--- config.mk ---
export PLATFORM = asap7
export DESIGN_NAME = fifo_push_arbiter
export DESIGN_NICKNAME = d
export VERILOG_FILES = /design/src/rtl/fifo_arb_pkg.sv /design/src/rtl/fifo_push_arbiter_picker.sv /design/src/rtl/fifo_push_arbiter.sv
export SDC_FILE = /design/constraint.sdc
export NUM_CORES = 1
export LEC_CHECK = 0
export ABC_AREA = 1
export BUFFER_PORTS_ARGS = -buffer_cell BUFx4_ASAP7_75t_R
export CORE_MARGIN = 2
export CORE_UTILIZATION = 30
export CORNER = BC
export CTS_CLUSTER_DIAMETER = 40
export CTS_CLUSTER_SIZE = 20
export DETAILED_ROUTE_END_ITERATION = 10
export PLACE_DENSITY = 0.69
export SKIP_CTS_REPAIR_TIMING = 1
export SLEW_MARGIN = 20
export SYNTH_ARGS = -nofsm -noshare
export SYNTH_HDL_FRONTEND = slang
export SYNTH_SLANG_ARGS = --single-unit
--- constraint.sdc ---
# times in ps, capacitances in fF
create_clock -name clk -period 335 [get_ports clk]
set_input_delay 0 -clock clk [delete_from_list [all_inputs] [get_ports clk]]
set_output_delay 0 -clock clk [all_outputs]
set_load 0.5 [all_outputs]
--- src/rtl/fifo_arb_pkg.sv ---
// Shared types and helpers for the FIFO push-port round-robin arbiter.
package fifo_arb_pkg;

    typedef enum logic {ARB_IDLE, ARB_LOCKED} arb_state_e;

    // Widest request vector rr_pick can search.
    localparam int unsigned RR_MAX = 32;

    // First set bit of valid[n-1:0], searching cyclically upward from ptr; ptr when none set.
    function automatic logic [31:0] rr_pick(
        input logic [RR_MAX-1:0] valid,
        input logic [31:0]       ptr,
        input logic [31:0]       n
    );
        logic [31:0] idx;
        rr_pick = ptr;
        for (int unsigned i = 0; i < n; i++) begin
            idx = ptr + (n - 1 - i);
            if (idx >= n) begin
                idx = idx - n;
            end
            if (|(valid & (RR_MAX'(1) << idx))) begin
                rr_pick = idx;
            end
        end
    endfunction

endpackage

--- src/rtl/fifo_push_arbiter_picker.sv ---
// Combinational cyclic priority encoder selecting the idle-state owner.
module rr_priority_picker
    import fifo_arb_pkg::*;
#(
    parameter int unsigned NUM_REQ = 4,
    parameter int unsigned IDX_W   = $clog2(NUM_REQ)
) (
    input  logic [NUM_REQ-1:0] i_valid,
    input  logic [IDX_W-1:0]   i_ptr,
    output logic [IDX_W-1:0]   o_idx
);

    logic [RR_MAX-1:0] w_valid_ext;
    logic [31:0]       w_pick;

    always_comb begin
        w_valid_ext              = '0;
        w_valid_ext[NUM_REQ-1:0] = i_valid;
        w_pick                   = rr_pick(w_valid_ext, 32'(i_ptr), NUM_REQ);
        o_idx                    = IDX_W'(w_pick);
    end

endmodule

--- src/rtl/fifo_push_arbiter.sv ---
// Round-robin arbiter sharing the FIFO push port between NUM_REQ producers,
// holding ownership for bursts of up to MAX_BURST transfers.
module fifo_push_arbiter
    import fifo_arb_pkg::*;
#(
    parameter int unsigned DATA_WIDTH = 32,
    parameter int unsigned NUM_REQ    = 4,
    parameter int unsigned MAX_BURST  = 4
) (
    input  logic                               clk,
    input  logic                               rst,
    input  logic [NUM_REQ-1:0]                 req_valid_i,
    input  logic [NUM_REQ-1:0][DATA_WIDTH:0]   req_data_i,
    output logic [NUM_REQ-1:0]                 req_grant_o,
    output logic                               push_valid_o,
    output logic [DATA_WIDTH:0]                push_data_o,
    input  logic                               push_grant_i,
    output logic [$clog2(NUM_REQ)-1:0]         owner_o,
    output logic                               locked_o
);

    localparam int unsigned IDX_W = $clog2(NUM_REQ);
    localparam int unsigned CNT_W = $clog2(MAX_BURST + 1);

    arb_state_e       r_state;
    logic [IDX_W-1:0] r_rr_ptr;
    logic [IDX_W-1:0] r_owner;
    logic [CNT_W-1:0] r_burst_cnt;

    logic [IDX_W-1:0] w_pick_idx;
    logic [IDX_W-1:0] w_owner;
    logic [IDX_W-1:0] w_next_ptr;
    logic             w_owner_valid;
    logic             w_xfer;

    rr_priority_picker #(
        .NUM_REQ (NUM_REQ),
        .IDX_W   (IDX_W)
    ) u_picker (
        .i_valid (req_valid_i),
        .i_ptr   (r_rr_ptr),
        .o_idx   (w_pick_idx)
    );

    always_comb begin
        w_owner       = (r_state == ARB_LOCKED) ? r_owner : w_pick_idx;
        w_owner_valid = req_valid_i[w_owner];
        w_next_ptr    = (w_owner == IDX_W'(NUM_REQ - 1)) ? '0 : w_owner + IDX_W'(1);
    end

    // Outputs are forced quiet while reset is held, independent of the inputs.
    always_comb begin
        push_valid_o = !rst && w_owner_valid;
        push_data_o  = push_valid_o ? req_data_i[w_owner] : '0;
        w_xfer       = push_valid_o && push_grant_i;
        req_grant_o  = '0;
        if (w_xfer) begin
            req_grant_o[w_owner] = 1'b1;
        end
        owner_o  = rst ? '0 : w_owner;
        locked_o = (r_state == ARB_LOCKED);
    end

    always_ff @(posedge clk or posedge rst) begin
        if (rst) begin
            r_state     <= ARB_IDLE;
            r_rr_ptr    <= '0;
            r_owner     <= '0;
            r_burst_cnt <= '0;
        end else begin
            case (r_state)
                ARB_IDLE: begin
                    if (w_xfer) begin
                        if (MAX_BURST > 1) begin
                            r_owner     <= w_owner;
                            r_burst_cnt <= CNT_W'(1);
                            r_state     <= ARB_LOCKED;
                        end else begin
                            r_rr_ptr <= w_next_ptr;
                        end
                    end
                end
                ARB_LOCKED: begin
                    // A stalled FIFO keeps the burst; only a dropped valid or the last beat releases.
                    if (!w_owner_valid || (w_xfer && r_burst_cnt == CNT_W'(MAX_BURST - 1))) begin
                        r_rr_ptr    <= w_next_ptr;
                        r_burst_cnt <= '0;
                        r_state     <= ARB_IDLE;
                    end else if (w_xfer) begin
                        r_burst_cnt <= r_burst_cnt + CNT_W'(1);
                    end
                end
                default: begin
                    r_state <= ARB_IDLE;
                end
            endcase
        end
    end

endmodule

==> Word level (Yosys, flattened, before mapping) <==
Cells that the tools add are included.
{ "totals": {"reg_bits": 8, "input_bits": 139, "wordCells": 72} }
{ "classes": {"n_addsub": 9, "n_lt_le_gt_ge": 6, "eq_ne": 4, "shifts": 4, "muxes": 26, "bitwise_logic": 5, "reduce_logical": 14} }
{ "op_table": {"columns": ["operator", "n"], "rows": [
  ["$and A4 B32 Y32", 4],
  ["$mux W32", 4],
  ["$reduce_or A32 Y1", 4],
  ["$shl A1 B32 Y32 const A", 4],
  ["$ge A32 B3 Y1 const B", 3],
  ["$sub A32 B3 Y32 const B", 3],
  ["$bmux W33 S2", 1],
  ["$mux W33", 2],
  ["$mux W2", 7],
  ["$mux W3", 3],
  ["$add A2 B2 Y3 const B", 2],
  ["$pmux W3 S2", 1],
  ["$reduce_and A2 Y1", 3],
  ["$logic_and A1 B1 Y1", 4],
  ["$mux W1", 4],
  ["$mux W4", 1],
  ["$sub A2 B3 Y4 const B", 1],
  ["$add A2 B1 Y3 const B", 1],
  ["$add A3 B1 Y3 const B", 1],
  ["$eq A3 B2 Y1 const B", 1],
  ["$ge A2 B3 Y1 const B", 1],
  ["$lt A2 B3 Y1 const B", 1],
  ["$ne A3 B1 Y1 const B", 1],
  ["$add A2 B1 Y2 const B", 1],
  ["other kinds (9)", 10]
]} }

==> Longest topological paths before layout <==
Gate-level depths: netlist of the first run.
{ "depth": {"depth_word": 19, "mapped_depth": 17, "mapped_depth_nobuf": 16} }

==> Modules after synthesis <==
Synthesis of the first run repeated with hierarchy kept, for this count alone.
{ "unflattened": {"hier_cells": 239, "area_unflattened_um2": 28.883} }
{ "modules_own_cells": {"columns": ["mod", "instances", "cells_each", "area_each_um2"], "rows": [
  ["fifo_push_arbiter", 1, 191, 22.789],
  ["rr_priority_picker", 1, 48, 6.094]
]} }

==> Worst setup path before layout of the first run <==
No wires, ideal clock.
{ "synth_timing": {"path_type": "reg2reg", "from": "register r_rr_ptr[0]", "to": "register r_owner[0]", "setup_ps": 14.6, "arrival_ps": 283.7, "setup_slack_ps": 36.7, "path_stages_with_launch": 16, "path_buffers": 0, "period_less_slack_ps": 298.3, "path_cell_list": "DFFASRHQNx1 -> INVx2 -> NAND2x2 -> OAI22x1 -> NOR2x2 -> OAI21x1 -> INVx2 -> AOI21x1 -> OAI21x1 -> NAND2x2 -> OAI21x1 -> AOI21x1 -> NAND2x2 -> OR2x2 -> NOR2x1 -> AO21x2"} }
{ "synth_via": {"elab_chain_cells": 16, "word_cells_on_any_way": 37, "classes_between": "add/sub (7); order compare (4); shift (4); mux (11); bitwise (4); reduce/logical (7)"} }
{ "synth_rtl": {"columns": ["item", "line", "rtl"], "rows": [
  ["from (decl)", "fifo_push_arbiter.sv:26", "logic [IDX_W-1:0] r_rr_ptr;"],
  ["from (signal assigned)", "fifo_push_arbiter.sv:79", "r_rr_ptr <= w_next_ptr;"],
  ["from (signal assigned)", "fifo_push_arbiter.sv:86", "r_rr_ptr <= w_next_ptr;"],
  ["$add A2 B2 Y3", "fifo_arb_pkg.sv:18", "idx = ptr + (n - 1 - i);"],
  ["$sub A32 B3 Y32 or $ge A32 B3 Y1 (tied branches)", "fifo_arb_pkg.sv:20, fifo_arb_pkg.sv:19", null],
  ["$mux W32", "fifo_arb_pkg.sv:19", "if (idx >= n) begin"],
  ["$shl A1 B32 Y32", "fifo_arb_pkg.sv:22", "if (|(valid & (RR_MAX'(1) << idx))) begin"],
  ["$and A4 B32 Y32", "fifo_arb_pkg.sv:22", null],
  ["$reduce_or A32 Y1", "fifo_arb_pkg.sv:22", null],
  ["$mux W2 (3 in a row)", "fifo_arb_pkg.sv:22", null],
  ["$mux W2 (*)", "fifo_arb_pkg.sv:22", null],
  ["$mux W2 (*)", "fifo_push_arbiter.sv:46", "w_owner = (r_state == ARB_LOCKED) ? r_owner : w_pick_idx;"],
  ["$bmux W1 S2", "fifo_push_arbiter.sv:47", "w_owner_valid = req_valid_i[w_owner];"],
  ["$mux W1 (not written as such)", "fifo_push_arbiter.sv:47", null],
  ["$logic_and A1 B1 Y1", "fifo_push_arbiter.sv:53", "push_valid_o = !rst && w_owner_valid;"],
  ["$logic_and A1 B1 Y1", "fifo_push_arbiter.sv:55", "w_xfer = push_valid_o && push_grant_i;"],
  ["$reduce_and A2 Y1 (no line)", null, null],
  ["to (signal assigned)", "fifo_push_arbiter.sv:75", "r_owner <= w_owner;"],
  ["to (decl)", "fifo_push_arbiter.sv:27", "logic [IDX_W-1:0] r_owner;"]
]} }
Mark *: on every way between the ends. The rest lies on a longest branch, timed or not. The select of a mux whose other input is x is not followed.
A chain may end at the register's enable or synchronous reset.

==> Worst setup path in the final report of the first run <==
{ "layout_timing": {"from": "register r_rr_ptr[1]", "to": "output req_grant_o[0]"} }
{ "layout_via": {"elab_chain_cells": 16, "word_cells_on_any_way": 42, "classes_between": "add/sub (7); order compare (6); shift (4); mux (14); bitwise (4); reduce/logical (7)"} }
{ "layout_rtl": {"columns": ["item", "line", "rtl"], "rows": [
  ["$add A2 B2 Y3", "fifo_arb_pkg.sv:18", null],
  ["$sub A32 B3 Y32 or $ge A32 B3 Y1 (tied branches)", "fifo_arb_pkg.sv:20, fifo_arb_pkg.sv:19", null],
  ["$mux W32", "fifo_arb_pkg.sv:19", null],
  ["$shl A1 B32 Y32", "fifo_arb_pkg.sv:22", null],
  ["$and A4 B32 Y32", "fifo_arb_pkg.sv:22", null],
  ["$reduce_or A32 Y1", "fifo_arb_pkg.sv:22", null],
  ["$mux W2 (3 in a row)", "fifo_arb_pkg.sv:22", null],
  ["$mux W2 (*)", "fifo_arb_pkg.sv:22", null],
  ["$mux W2 (*)", "fifo_push_arbiter.sv:46", null],
  ["$lt A2 B3 Y1 (not written as such) (tied with other cells)", "fifo_push_arbiter.sv:58", "req_grant_o[w_owner] = 1'b1;"],
  ["$logic_and A1 B1 Y1 (not written as such) or $mux W1 (tied branches)", "fifo_push_arbiter.sv:58, fifo_push_arbiter.sv:47", null],
  ["$mux W1 (not written as such) or $logic_and A1 B1 Y1 (tied branches)", "fifo_push_arbiter.sv:58, fifo_push_arbiter.sv:53", null],
  ["$demux W1 S2 or $logic_and A1 B1 Y1 (tied branches)", "fifo_push_arbiter.sv:58, fifo_push_arbiter.sv:55", null],
  ["$mux W4 (*)", "fifo_push_arbiter.sv:57", "if (w_xfer) begin"],
  ["to (decl)", "fifo_push_arbiter.sv:14", "output logic [NUM_REQ-1:0] req_grant_o,"]
]} }
Marks and branches as above.

==> metrics.cfg, run 1 <==
[detailed_routing]
routed-wl-m3_um=537
antenna_left=0
via_per_inst=6.61
dr.first_iter.drc_count=38
m2_length_um=418
routed_wl_um=1310
highest_layer=M5
wl_m4_um=171
drt_first_pass_iters=2
drc_errors=0
wl_per_cell_um=2.42
vias=3581

[synth]
syn_area_sq_um=30.5
postSynthAreaPerCell_sq_um=0.116
synth.distinct_cells=28
synthCells=262
yosysTopAreaCell=AO22x1
synth_most_common_cell=AO22x1
synthArstFlopShare_pct=100
ys_ff_latch=8
yosysWarnings=1
synth_top_area_share_pct=28.4
yosysSeqAreaShare_pct=9.94
synth_ff_type=DFFASRHQNx1
netlist_top_cells_count=66 x AO22x1, 34 x OA21x2, 27 x NOR2x1, 23 x NAND2x1, 18 x OAI21x1
ys_top_cells_by_area=AO22x1 28%, OA21x2 11%, DFFASRHQNx1 9.9%

[cts]
clk_latency_ps=28
numCtsBuffers=3
clock_sinks=8
cts_tree=built
clk_path_buf_depth=2
root_buffer=BUFx2
htree_levels=1
clkTransAtPathRegs_ps=12

[placed_design]
gp_congestion=0.550
port_buffers=179
placed_area_sq_um=50.6
hpwl_um=1100

[setup_path]
timing.rr.start=r_rr_ptr[1]$_DFFE_PP0P_
slowest_delay_ps=50
critPathArrivalTime_ps=331
cp-end-kind=output pin
cp-start-kind=register
rrSetupSlack_ps=7
critical_path_class=reg2out
path_cells=BUFx3 > INVx3 > NAND2x2 > OAI22x1 > NOR2x2 > OAI21x1 > INVx2 > AOI21x1 > OAI21x1 > NAND2x2 > OAI21x1 > AOI21x1 > BUFx6f > BUFx12f > AND3x1 > BUFx4f
reg2reg_to=r_rr_ptr[0]$_DFFE_PP0P_
crit_path_frequent_cell=OAI21x1
worstPathRequired_ps=335
worstRegToRegCells=20
cp_max_fo=8
crit_slowest_cell=DFFASRHQNx1

[global_route]
grt_pass1_wl_um=1820
grt_pass1_vias=3301
overflow=0
grt_max_degree=36
grt.total_usage_pct=7.21

[cells_and_area]
n_antenna_cell=0
stdcell_area_sq_um=55.1
drive_above_1_share_pct=59.8
nets=611
area_delta_synth_final_pct=80.5

[timing]
finalCritPeriodShare_pct=98.9
period_needed_ps=331
hold_viol=0
rsz0062_at_grt=yes
clock.fmax_mhz=3020
setup_viol=0
worst_pin_slew_ps=57.2
fin_skew_ps=1.62
drv_slew=0
slew_headroom_pct=82.1

[floorplanning]
core_area_sq_um=97.1
dieArea_sq_um=198
row_count=36
die_h_um=14.1
die_x_um=14.1
ios=180
start_util_pct=31.4

[hold_path]
hold_class=in2async

[job]
drv_cap=0

[run_status]
status=finished, final reports clean

## cell usage in the layout (no fill, tap or decap), types with 2 or more instances in the layout
cell / synthesis / layout
NOR2x2: 3 / 6
AND2x2: 2 / 2
BUFx6f: 3 / 8
OAI21x1: 18 / 18
INVx2: 4 / 2
AO21x2: 2 / 2
NAND3x1: 7 / 5
NOR3x1: 5 / 5
BUFx2: 14 / 4
INVx3: 0 / 2
NOR2x1: 27 / 24
DFFASRHQNx1: 8 / 8
NAND2x2: 5 / 6
BUFx4f: 1 / 24
BUFx3: 1 / 24
OA21x2: 34 / 34
AOI21x1: 10 / 10
BUFx4: 0 / 157
NAND2x1: 23 / 22
NAND3x2: 0 / 2
AND3x1: 5 / 4
AO22x1: 66 / 66
BUFx12f: 1 / 4
INVx1: 15 / 15
OAI22x1: 2 / 2
TIEHIx1: 1 / 8
## cells by family after synthesis
logic type / Yosys count / share of synthesized area (%)
AOI/OAI and AO/OA: 133 / 52.6
and+or+nand+nor: 79 / 27.1
buffers and inverters: 39 / 9.22
DFF: 8 / 9.94
xor gates and xnor gates: 2 / 1.05
other: 1 / 0.143
## critical path: cells and delay by family, from the launching register on
family | cells | cell delay, ps
buffers and inverters | 6 | 87
AOI/OAI and AO/OA | 6 | 88
and+or+nand+nor | 4 | 69
DFF | 1 | 50
## registers in the layout (all words and copies together), names as in the netlist
signal / cells
locked_o: 1
r_rr_ptr: 2
r_owner: 2
r_burst_cnt: 3
## layer usage
layer	track usage, %	up-vias
M5	5.33	0
M7	0	-
M3	12.4	287
M2	13.6	1770
M6	0	0
M4	4.63	151
M1	-	1373
## cell type report
type	count	area (sq um)
Fill cell	560	42.0
Multi-Input combinational cell	214	25.2
Timing Repair Buffer	218	23.2
Sequential cell	8	3.03
Tap cell	72	2.10
Inverter	19	0.919
Tie cell	8	0.350
Clock buffer	3	0.219
## worst max path at each step
stage	from	to	cells after the start
global placement	r_rr_ptr[1]$_DFFE_PP0P_	req_grant_o[3]	15
detailed placement	r_rr_ptr[1]$_DFFE_PP0P_	req_grant_o[3]	15
global route	r_rr_ptr[1]$_DFFE_PP0P_	push_data_o[13]	16
floorplan	r_rr_ptr[0]$_DFFE_PP0P_	r_owner[0]$_DFFE_PP0P_	15
finish	r_rr_ptr[1]$_DFFE_PP0P_	req_grant_o[0]	16
CTS	r_rr_ptr[1]$_DFFE_PP0P_	req_grant_o[3]	15
## metrics by stage
step                      setup slack, ps  setup TNS (ps)  util (%)  hold slack, ps  instances
after CTS                           -23.8            -641      52.3           -8.61        516
final                                3.76               0      56.7            3.47        542
after global placement               9.82               0      52.1            19.7        513
after floorplan                      36.7               0         -           -2.82        269
after detailed placement             8.71               0      52.1            20.7        513
after global routing                -8.68            -177      56.7            3.39        542
Power of run 1 is left out: the tool's default activity adds up to more than one toggle a clock period on the data nets, which glitch-free logic cannot reach.
==> inputs of run 2 (changes only) <==
--- a/config.mk
+++ b/config.mk
@@ -5,7 +5,7 @@
 export SDC_FILE = /design/constraint.sdc
 export NUM_CORES = 1
 export LEC_CHECK = 0
-export ABC_AREA = 1
+export ABC_AREA = 0
 export BUFFER_PORTS_ARGS = -buffer_cell BUFx4_ASAP7_75t_R
 export CORE_MARGIN = 2
 export CORE_UTILIZATION = 30
==> run 2 against run 1 <==
Compared with the run above:
- worst setup slack better by 4.1 ps
- clock skew is 0.38 ps lower
- critical endpoint is now push_data_o[16]
- first-iteration DRC count grew to 2.9 times the previous value
- synthesized cell count increased by 21%
- critical path depth is 8 lower
- register-to-register slack improved by 57 ps
- sequential share of layout area rose by 0.42 points
- die area rose by 3.2%
==> metrics.cfg, run 2 <==
[hold_path]
min_from=push_grant_i
worstHoldPathCells=4
holdPathEnd=r_burst_cnt[1]$_DFFE_PP0P_
hold_class=in2reg

[cells_and_area]
largest_register_ffs=3
final_cell_mix=179 x BUFx4, 108 x AND2x2, 41 x AO21x1
reg_top3=r_burst_cnt: 3 flops, r_owner: 2 flops, r_rr_ptr: 2 flops
n_antenna_cell=0
stdcell_area_sq_um=51.1
drive_above_1_share_pct=71.3
fillers=589
layout_commonest_cell=BUFx4
largest-register=r_burst_cnt
nets=628
finish.utilization_pct=50.2
area_delta_synth_final_pct=60.4

[synth]
synth_most_common_cell=AND2x2
yosysSeqAreaShare_pct=9.51
synthCells=317
postSynthAreaPerCell_sq_um=0.101
ys_top_cells_by_area=AND2x2 30%, OA211x2 13%, AO21x1 11%
synth.distinct_cells=31
netlist_top_cells_count=108 x AND2x2, 41 x AO21x1, 35 x OA211x2, 35 x OR3x1, 24 x BUFx2
syn_area_sq_um=31.9
ys_ff_latch=8
yosysWarnings=1
synth_ff_type=DFFASRHQNx1
yosysTopAreaCell=AND2x2
synthArstFlopShare_pct=100
synth_top_area_share_pct=29.6

[placed_design]
port_buffers=179
gp_congestion=0.539
placed_area_sq_um=50.8
hpwl_um=1070

[power]
p_clk_share_pct=2.2
p_int_w=0.000657
power.switching_w=0.000457
p_leak_nw=37.4
p_total_w=0.00111
power_frac_comb_pct=90.6
ir_worst_vdd_mv=5.87
pwr_density_cell_nw_per_um2=21800
pwr-share-seq_pct=7.2
swShare_pct=41.1

[floorplanning]
row_count=37
die_x_um=14.3
ios=180
core_area_sq_um=102
start_util_pct=31.3
die_h_um=14.3
dieArea_sq_um=205

[timing]
hold_viol=0
clock.fmax_mhz=3060
fin_skew_ps=1.24
slew_headroom_pct=65.5
drv_slew=0
setup_tns_ps=0
period_needed_ps=327
finalCritPeriodShare_pct=97.7
setup_viol=0
rsz0062_at_grt=no
worst_pin_slew_ps=111

[cts]
htree_levels=1
numCtsBuffers=3
clk_latency_ps=28
clkTransAtPathRegs_ps=11
root_buffer=BUFx2
clk_path_buf_depth=2
cts_tree=built
clock_sinks=8

[setup_path]
critical_path_class=reg2out
worstPathRequired_ps=335
reg2reg_to=r_burst_cnt[0]$_DFFE_PP0P_
timing.rr.start=r_rr_ptr[1]$_DFFE_PP0P_
worstRegToRegCells=8
rrSetupSlack_ps=64
cp-start-kind=register
cp_max_fo=34
cp-end-kind=output pin
critPathArrivalTime_ps=327

[detailed_routing]
drc_errors=0
wl_per_cell_um=2.28
m2_length_um=446
wl_m4_um=184
drt_first_pass_iters=3
dr.first_iter.drc_count=112
routed-wl-m3_um=495
antenna_left=0
routed_wl_um=1280
vias=3694
via_per_inst=6.58

[global_route]
grt_pass1_wl_um=1920
grt.total_usage_pct=7.17
grt_max_degree=41
overflow=0
grt_pass1_vias=3372

[run_status]
status=finished, final reports clean

[job]
drv_cap=0

[run 2: cell types whose count changed after synthesis, moves of 18 or more]
cell     delta
AND2x2    +106
AO22x1     -63
AO21x1     +41
OA211x2    +35
OR3x1      +35
OA21x2     -31
NOR2x1     -23
OAI21x1    -18
[run 2: cells by family after synthesis]
| family | Yosys count | synth area share (%) |
|---|---|---|
| simple gates | 172 | 47.9 |
| compound gates | 96 | 32.3 |
| flops | 8 | 9.51 |
| buf+inv | 39 | 9.69 |
| xor+xnor | 1 | 0.503 |
| other cells | 1 | 0.137 |
[run 2: layout make-up]
class | instances | area, sq um | share of cell area [%]
Tie cell | 8 | 0.350 | 0.684
Timing Repair Buffer | 189 | 19.2 | 37.5
Inverter | 10 | 0.496 | 0.969
Tap cell | 74 | 2.16 | 4.22
Sequential cell | 8 | 3.03 | 5.93
Clock buffer | 3 | 0.219 | 0.428
Multi-Input combinational cell | 269 | 25.7 | 50.3
[run 2: how the worst max path moves through the flow]
stage | startpoint | to | slack, ps | depth (start not counted)
floorplan | r_rr_ptr[1]$_DFFE_PP0P_ | push_data_o[0] | 71 | 9
global placement | r_rr_ptr[1]$_DFFE_PP0P_ | push_data_o[2] | 58 | 8
detailed placement | r_rr_ptr[1]$_DFFE_PP0P_ | push_data_o[11] | 54 | 8
CTS | r_rr_ptr[1]$_DFFE_PP0P_ | push_data_o[11] | 22 | 8
global route | r_rr_ptr[1]$_DFFE_PP0P_ | push_data_o[16] | 0.8 | 8
finish | r_rr_ptr[1]$_DFFE_PP0P_ | push_data_o[16] | 8 | 8
[run 2: through the flow]
stage	hold slack (ps)	worst slack, ps	std cells
2_1_floorplan	-2.48	70.9	324
3_3_place_gp	14.4	58.4	556
3_5_place_dp	14.2	53.7	556
4_1_cts	-16.4	21.7	559
5_1_grt	1.51	0.777	561
6_report	0.963	7.84	561
[run 2: power by group through the flow]
| stage | Combinational [W] | Sequential [W] | Clock (W) |
|---|---|---|---|
| global placement | 0.00101 | 0.0000803 | 0 |
| detailed placement | 0.00102 | 0.0000808 | 0 |
| finish | 0.00101 | 0.0000803 | 0.0000243 |
| global route | 0.00106 | 0.0000820 | 0.0000262 |
| floorplan | 0.000808 | 0.0000728 | 0 |
| CTS | 0.00102 | 0.0000800 | 0.0000245 |
[run 2: layer usage]
metal  GRT usage [%]  share of wire (%)
M2              15.3                 35
M3              11.5                 39
M4              3.88                 14
M5              5.03                 12
M6                 0                  0
M7                 0                  0
[run 2: worst max-delay path, stage by stage, from the launching register on]
cell and delay (ps):
DFFASRHQNx1 59, INVx2 13, AO22x2 23, AO222x2 40, AO33x2 30, OR5x1 35, AND2x4 23, OA211x2 42
BUFx4 19
(Power assumes the default switching activity.)
==> inputs of run 3 (changes only) <==
--- a/config.mk
+++ b/config.mk
@@ -7,7 +7,6 @@
 export LEC_CHECK = 0
 export ABC_AREA = 0
 export BUFFER_PORTS_ARGS = -buffer_cell BUFx4_ASAP7_75t_R
-export CORE_MARGIN = 2
 export CORE_UTILIZATION = 30
 export CORNER = BC
 export CTS_CLUSTER_DIAMETER = 40
@@ -15,6 +14,7 @@
 export DETAILED_ROUTE_END_ITERATION = 10
 export PLACE_DENSITY = 0.69
 export SKIP_CTS_REPAIR_TIMING = 1
+export SKIP_LAST_GASP = 1
 export SLEW_MARGIN = 20
 export SYNTH_ARGS = -nofsm -noshare
 export SYNTH_HDL_FRONTEND = slang
==> run 3 against run 2 <==
Compared with the run above:
- the run now ends with negative hold slack unresolved
- largest cell class unchanged
- largest power group unchanged
- utilization is 0.12 points lower
- wire length is 15% lower
- via count is 1.4% lower
- critical path depth is 2 higher
==> metrics.cfg, run 3 (same netlist as run 2, synthesis figures left out) <==
[placed_design]
gp_congestion=0.536
hpwl_um=848
place_ws_ps=53.2
port_buffers=179

[floorplanning]
row_count=37
ios=180
core_area_sq_um=102
start_util_pct=31.1
dieArea_sq_um=152
die_x_um=12.3
die_h_um=12.3

[detailed_routing]
vias=3644
drc_errors=0
wl_per_cell_um=1.93
m2_length_um=370
wl_m4_um=171
dr.first_iter.drc_count=87
via_per_inst=6.48
routed-wl-m3_um=445
drt_first_pass_iters=3
routed_wl_um=1090
antenna_left=0

[timing]
hold_viol=1
holdWs_ps=-0.161
rsz0062_at_grt=no
slew_headroom_pct=62.9
setup_slack_ps=9.24
finalCritPeriodShare_pct=97.2
period_needed_ps=326
clock.fmax_mhz=3070
setup_tns_ps=0
setup_viol=0
drv_slew=0
fin_skew_ps=1.63
worst_pin_slew_ps=119

[cells_and_area]
final_cell_mix=179 x BUFx4, 107 x AND2x2, 41 x AO21x1
largest_register_ffs=3
finish.utilization_pct=50.0
reg_top3=r_burst_cnt: 3 flops, r_owner: 2 flops, r_rr_ptr: 2 flops
fillers=568
area_delta_synth_final_pct=60.9
drive_above_1_share_pct=71.3
n_antenna_cell=0
largest-register=r_burst_cnt
layout_commonest_cell=BUFx4
nets=629

[setup_path]
critPathArrivalTime_ps=326
crit_slowest_cell=DFFASRHQNx1
worstPathRequired_ps=335
timing.rr.start=r_rr_ptr[1]$_DFFE_PP0P_
worstRegToRegCells=10
path_cells=BUFx3 > NAND2x1 > AO22x1 > AO222x2 > AO21x1 > BUFx6f > AND2x4 > OR3x1 > OA211x2 > BUFx4
cp_top_family=compound AO/OA/AOI/OAI gates
cp_max_fo=68
path_buf_inv=3
slowest_delay_ps=45
cp-start-kind=register
cp-end-kind=output pin
critical_path_class=reg2out
reg2reg_to=r_owner[1]$_DFFE_PP0P_
rrSetupSlack_ps=70

[global_route]
grt_pass1_vias=3476
grt.total_usage_pct=8.25
grt_pass1_wl_um=1650
grt_max_degree=69
overflow=0

[power]
pwr_density_cell_nw_per_um2=21900
ir_worst_vdd_mv=5.83
p_leak_nw=37.6

[cts]
htree_levels=1
clkTransAtPathRegs_ps=12
cts_tree=built
clk_path_buf_depth=2
numCtsBuffers=3
clock_sinks=8
clk_latency_ps=29
root_buffer=BUFx2

[hold_path]
hold_class=in2reg
worstHoldPathCells=4
holdPathEnd=r_burst_cnt[1]$_DFFE_PP0P_
min_from=push_grant_i

[job]
drv_cap=0

[run_status]
status=finished, violations left
violations=negative hold slack

run 3: area by class of cell:
type                            count  area, sq um  share of cell area, %
Clock buffer                        3        0.219                  0.426
Inverter                           10        0.496                  0.966
Multi-Input combinational cell    269         25.8                   50.3
Sequential cell                     8         3.03                   5.91
Tap cell                           74         2.16                   4.21
Tie cell                            8        0.350                  0.682
Timing Repair Buffer              190         19.3                   37.5
run 3: worst max path at each step:
| stage | startpoint | end | cells past startpoint |
|---|---|---|---|
| floorplan | r_rr_ptr[1]$_DFFE_PP0P_ | push_data_o[0] | 9 |
| global placement | r_rr_ptr[1]$_DFFE_PP0P_ | push_data_o[5] | 8 |
| detailed placement | r_rr_ptr[1]$_DFFE_PP0P_ | push_data_o[15] | 8 |
| CTS | r_rr_ptr[1]$_DFFE_PP0P_ | push_data_o[15] | 8 |
| global route | r_rr_ptr[1]$_DFFE_PP0P_ | push_data_o[11] | 10 |
| finish | r_rr_ptr[1]$_DFFE_PP0P_ | push_data_o[11] | 10 |
run 3: per-layer routing:
| metal | track usage [%] | part of all wire (%) | vias to the layer above |
|---|---|---|---|
| M7 | 0 | 0 | - |
| M6 | 0 | 0 | 0 |
| M5 | 4.10 | 9.1 | 2 |
| M4 | 3.16 | 16 | 102 |
| M3 | 14.2 | 41 | 292 |
| M2 | 19.3 | 34 | 1796 |
| M1 | - | - | 1452 |
run 3: worst reg2reg max path: cells and delay by family, from the launching register on:
family / cells / stage delay [ps]
AO/OA/AOI/OAI: 3 / 74
buffers and inverters: 3 / 56
flip-flops: 1 / 45
AND/OR/NAND/NOR: 4 / 76
run 3: where the power goes:
group | switching (W) | total [W] | internal (W)
Sequential | 0.0000219 | 0.0000778 | 0.0000559
Clock | 0.0000129 | 0.0000249 | 0.0000120
Combinational | 0.000422 | 0.00102 | 0.000597
Total | 0.000457 | 0.00112 | 0.000665
run 3: through the flow:
stage | power (W) | cell area, sq um | hold slack [ps] | std cells
after CTS | 0.00112 | 50.9 | -16.2 | 558
after detailed placement | 0.00109 | 50.7 | 14.4 | 555
final | 0.00112 | 51.3 | -0.161 | 562
after floorplan | 0.000881 | 32.2 | -2.48 | 324
after global routing | 0.00118 | 51.3 | 0.184 | 562
after global placement | 0.00108 | 50.7 | 14.1 | 555
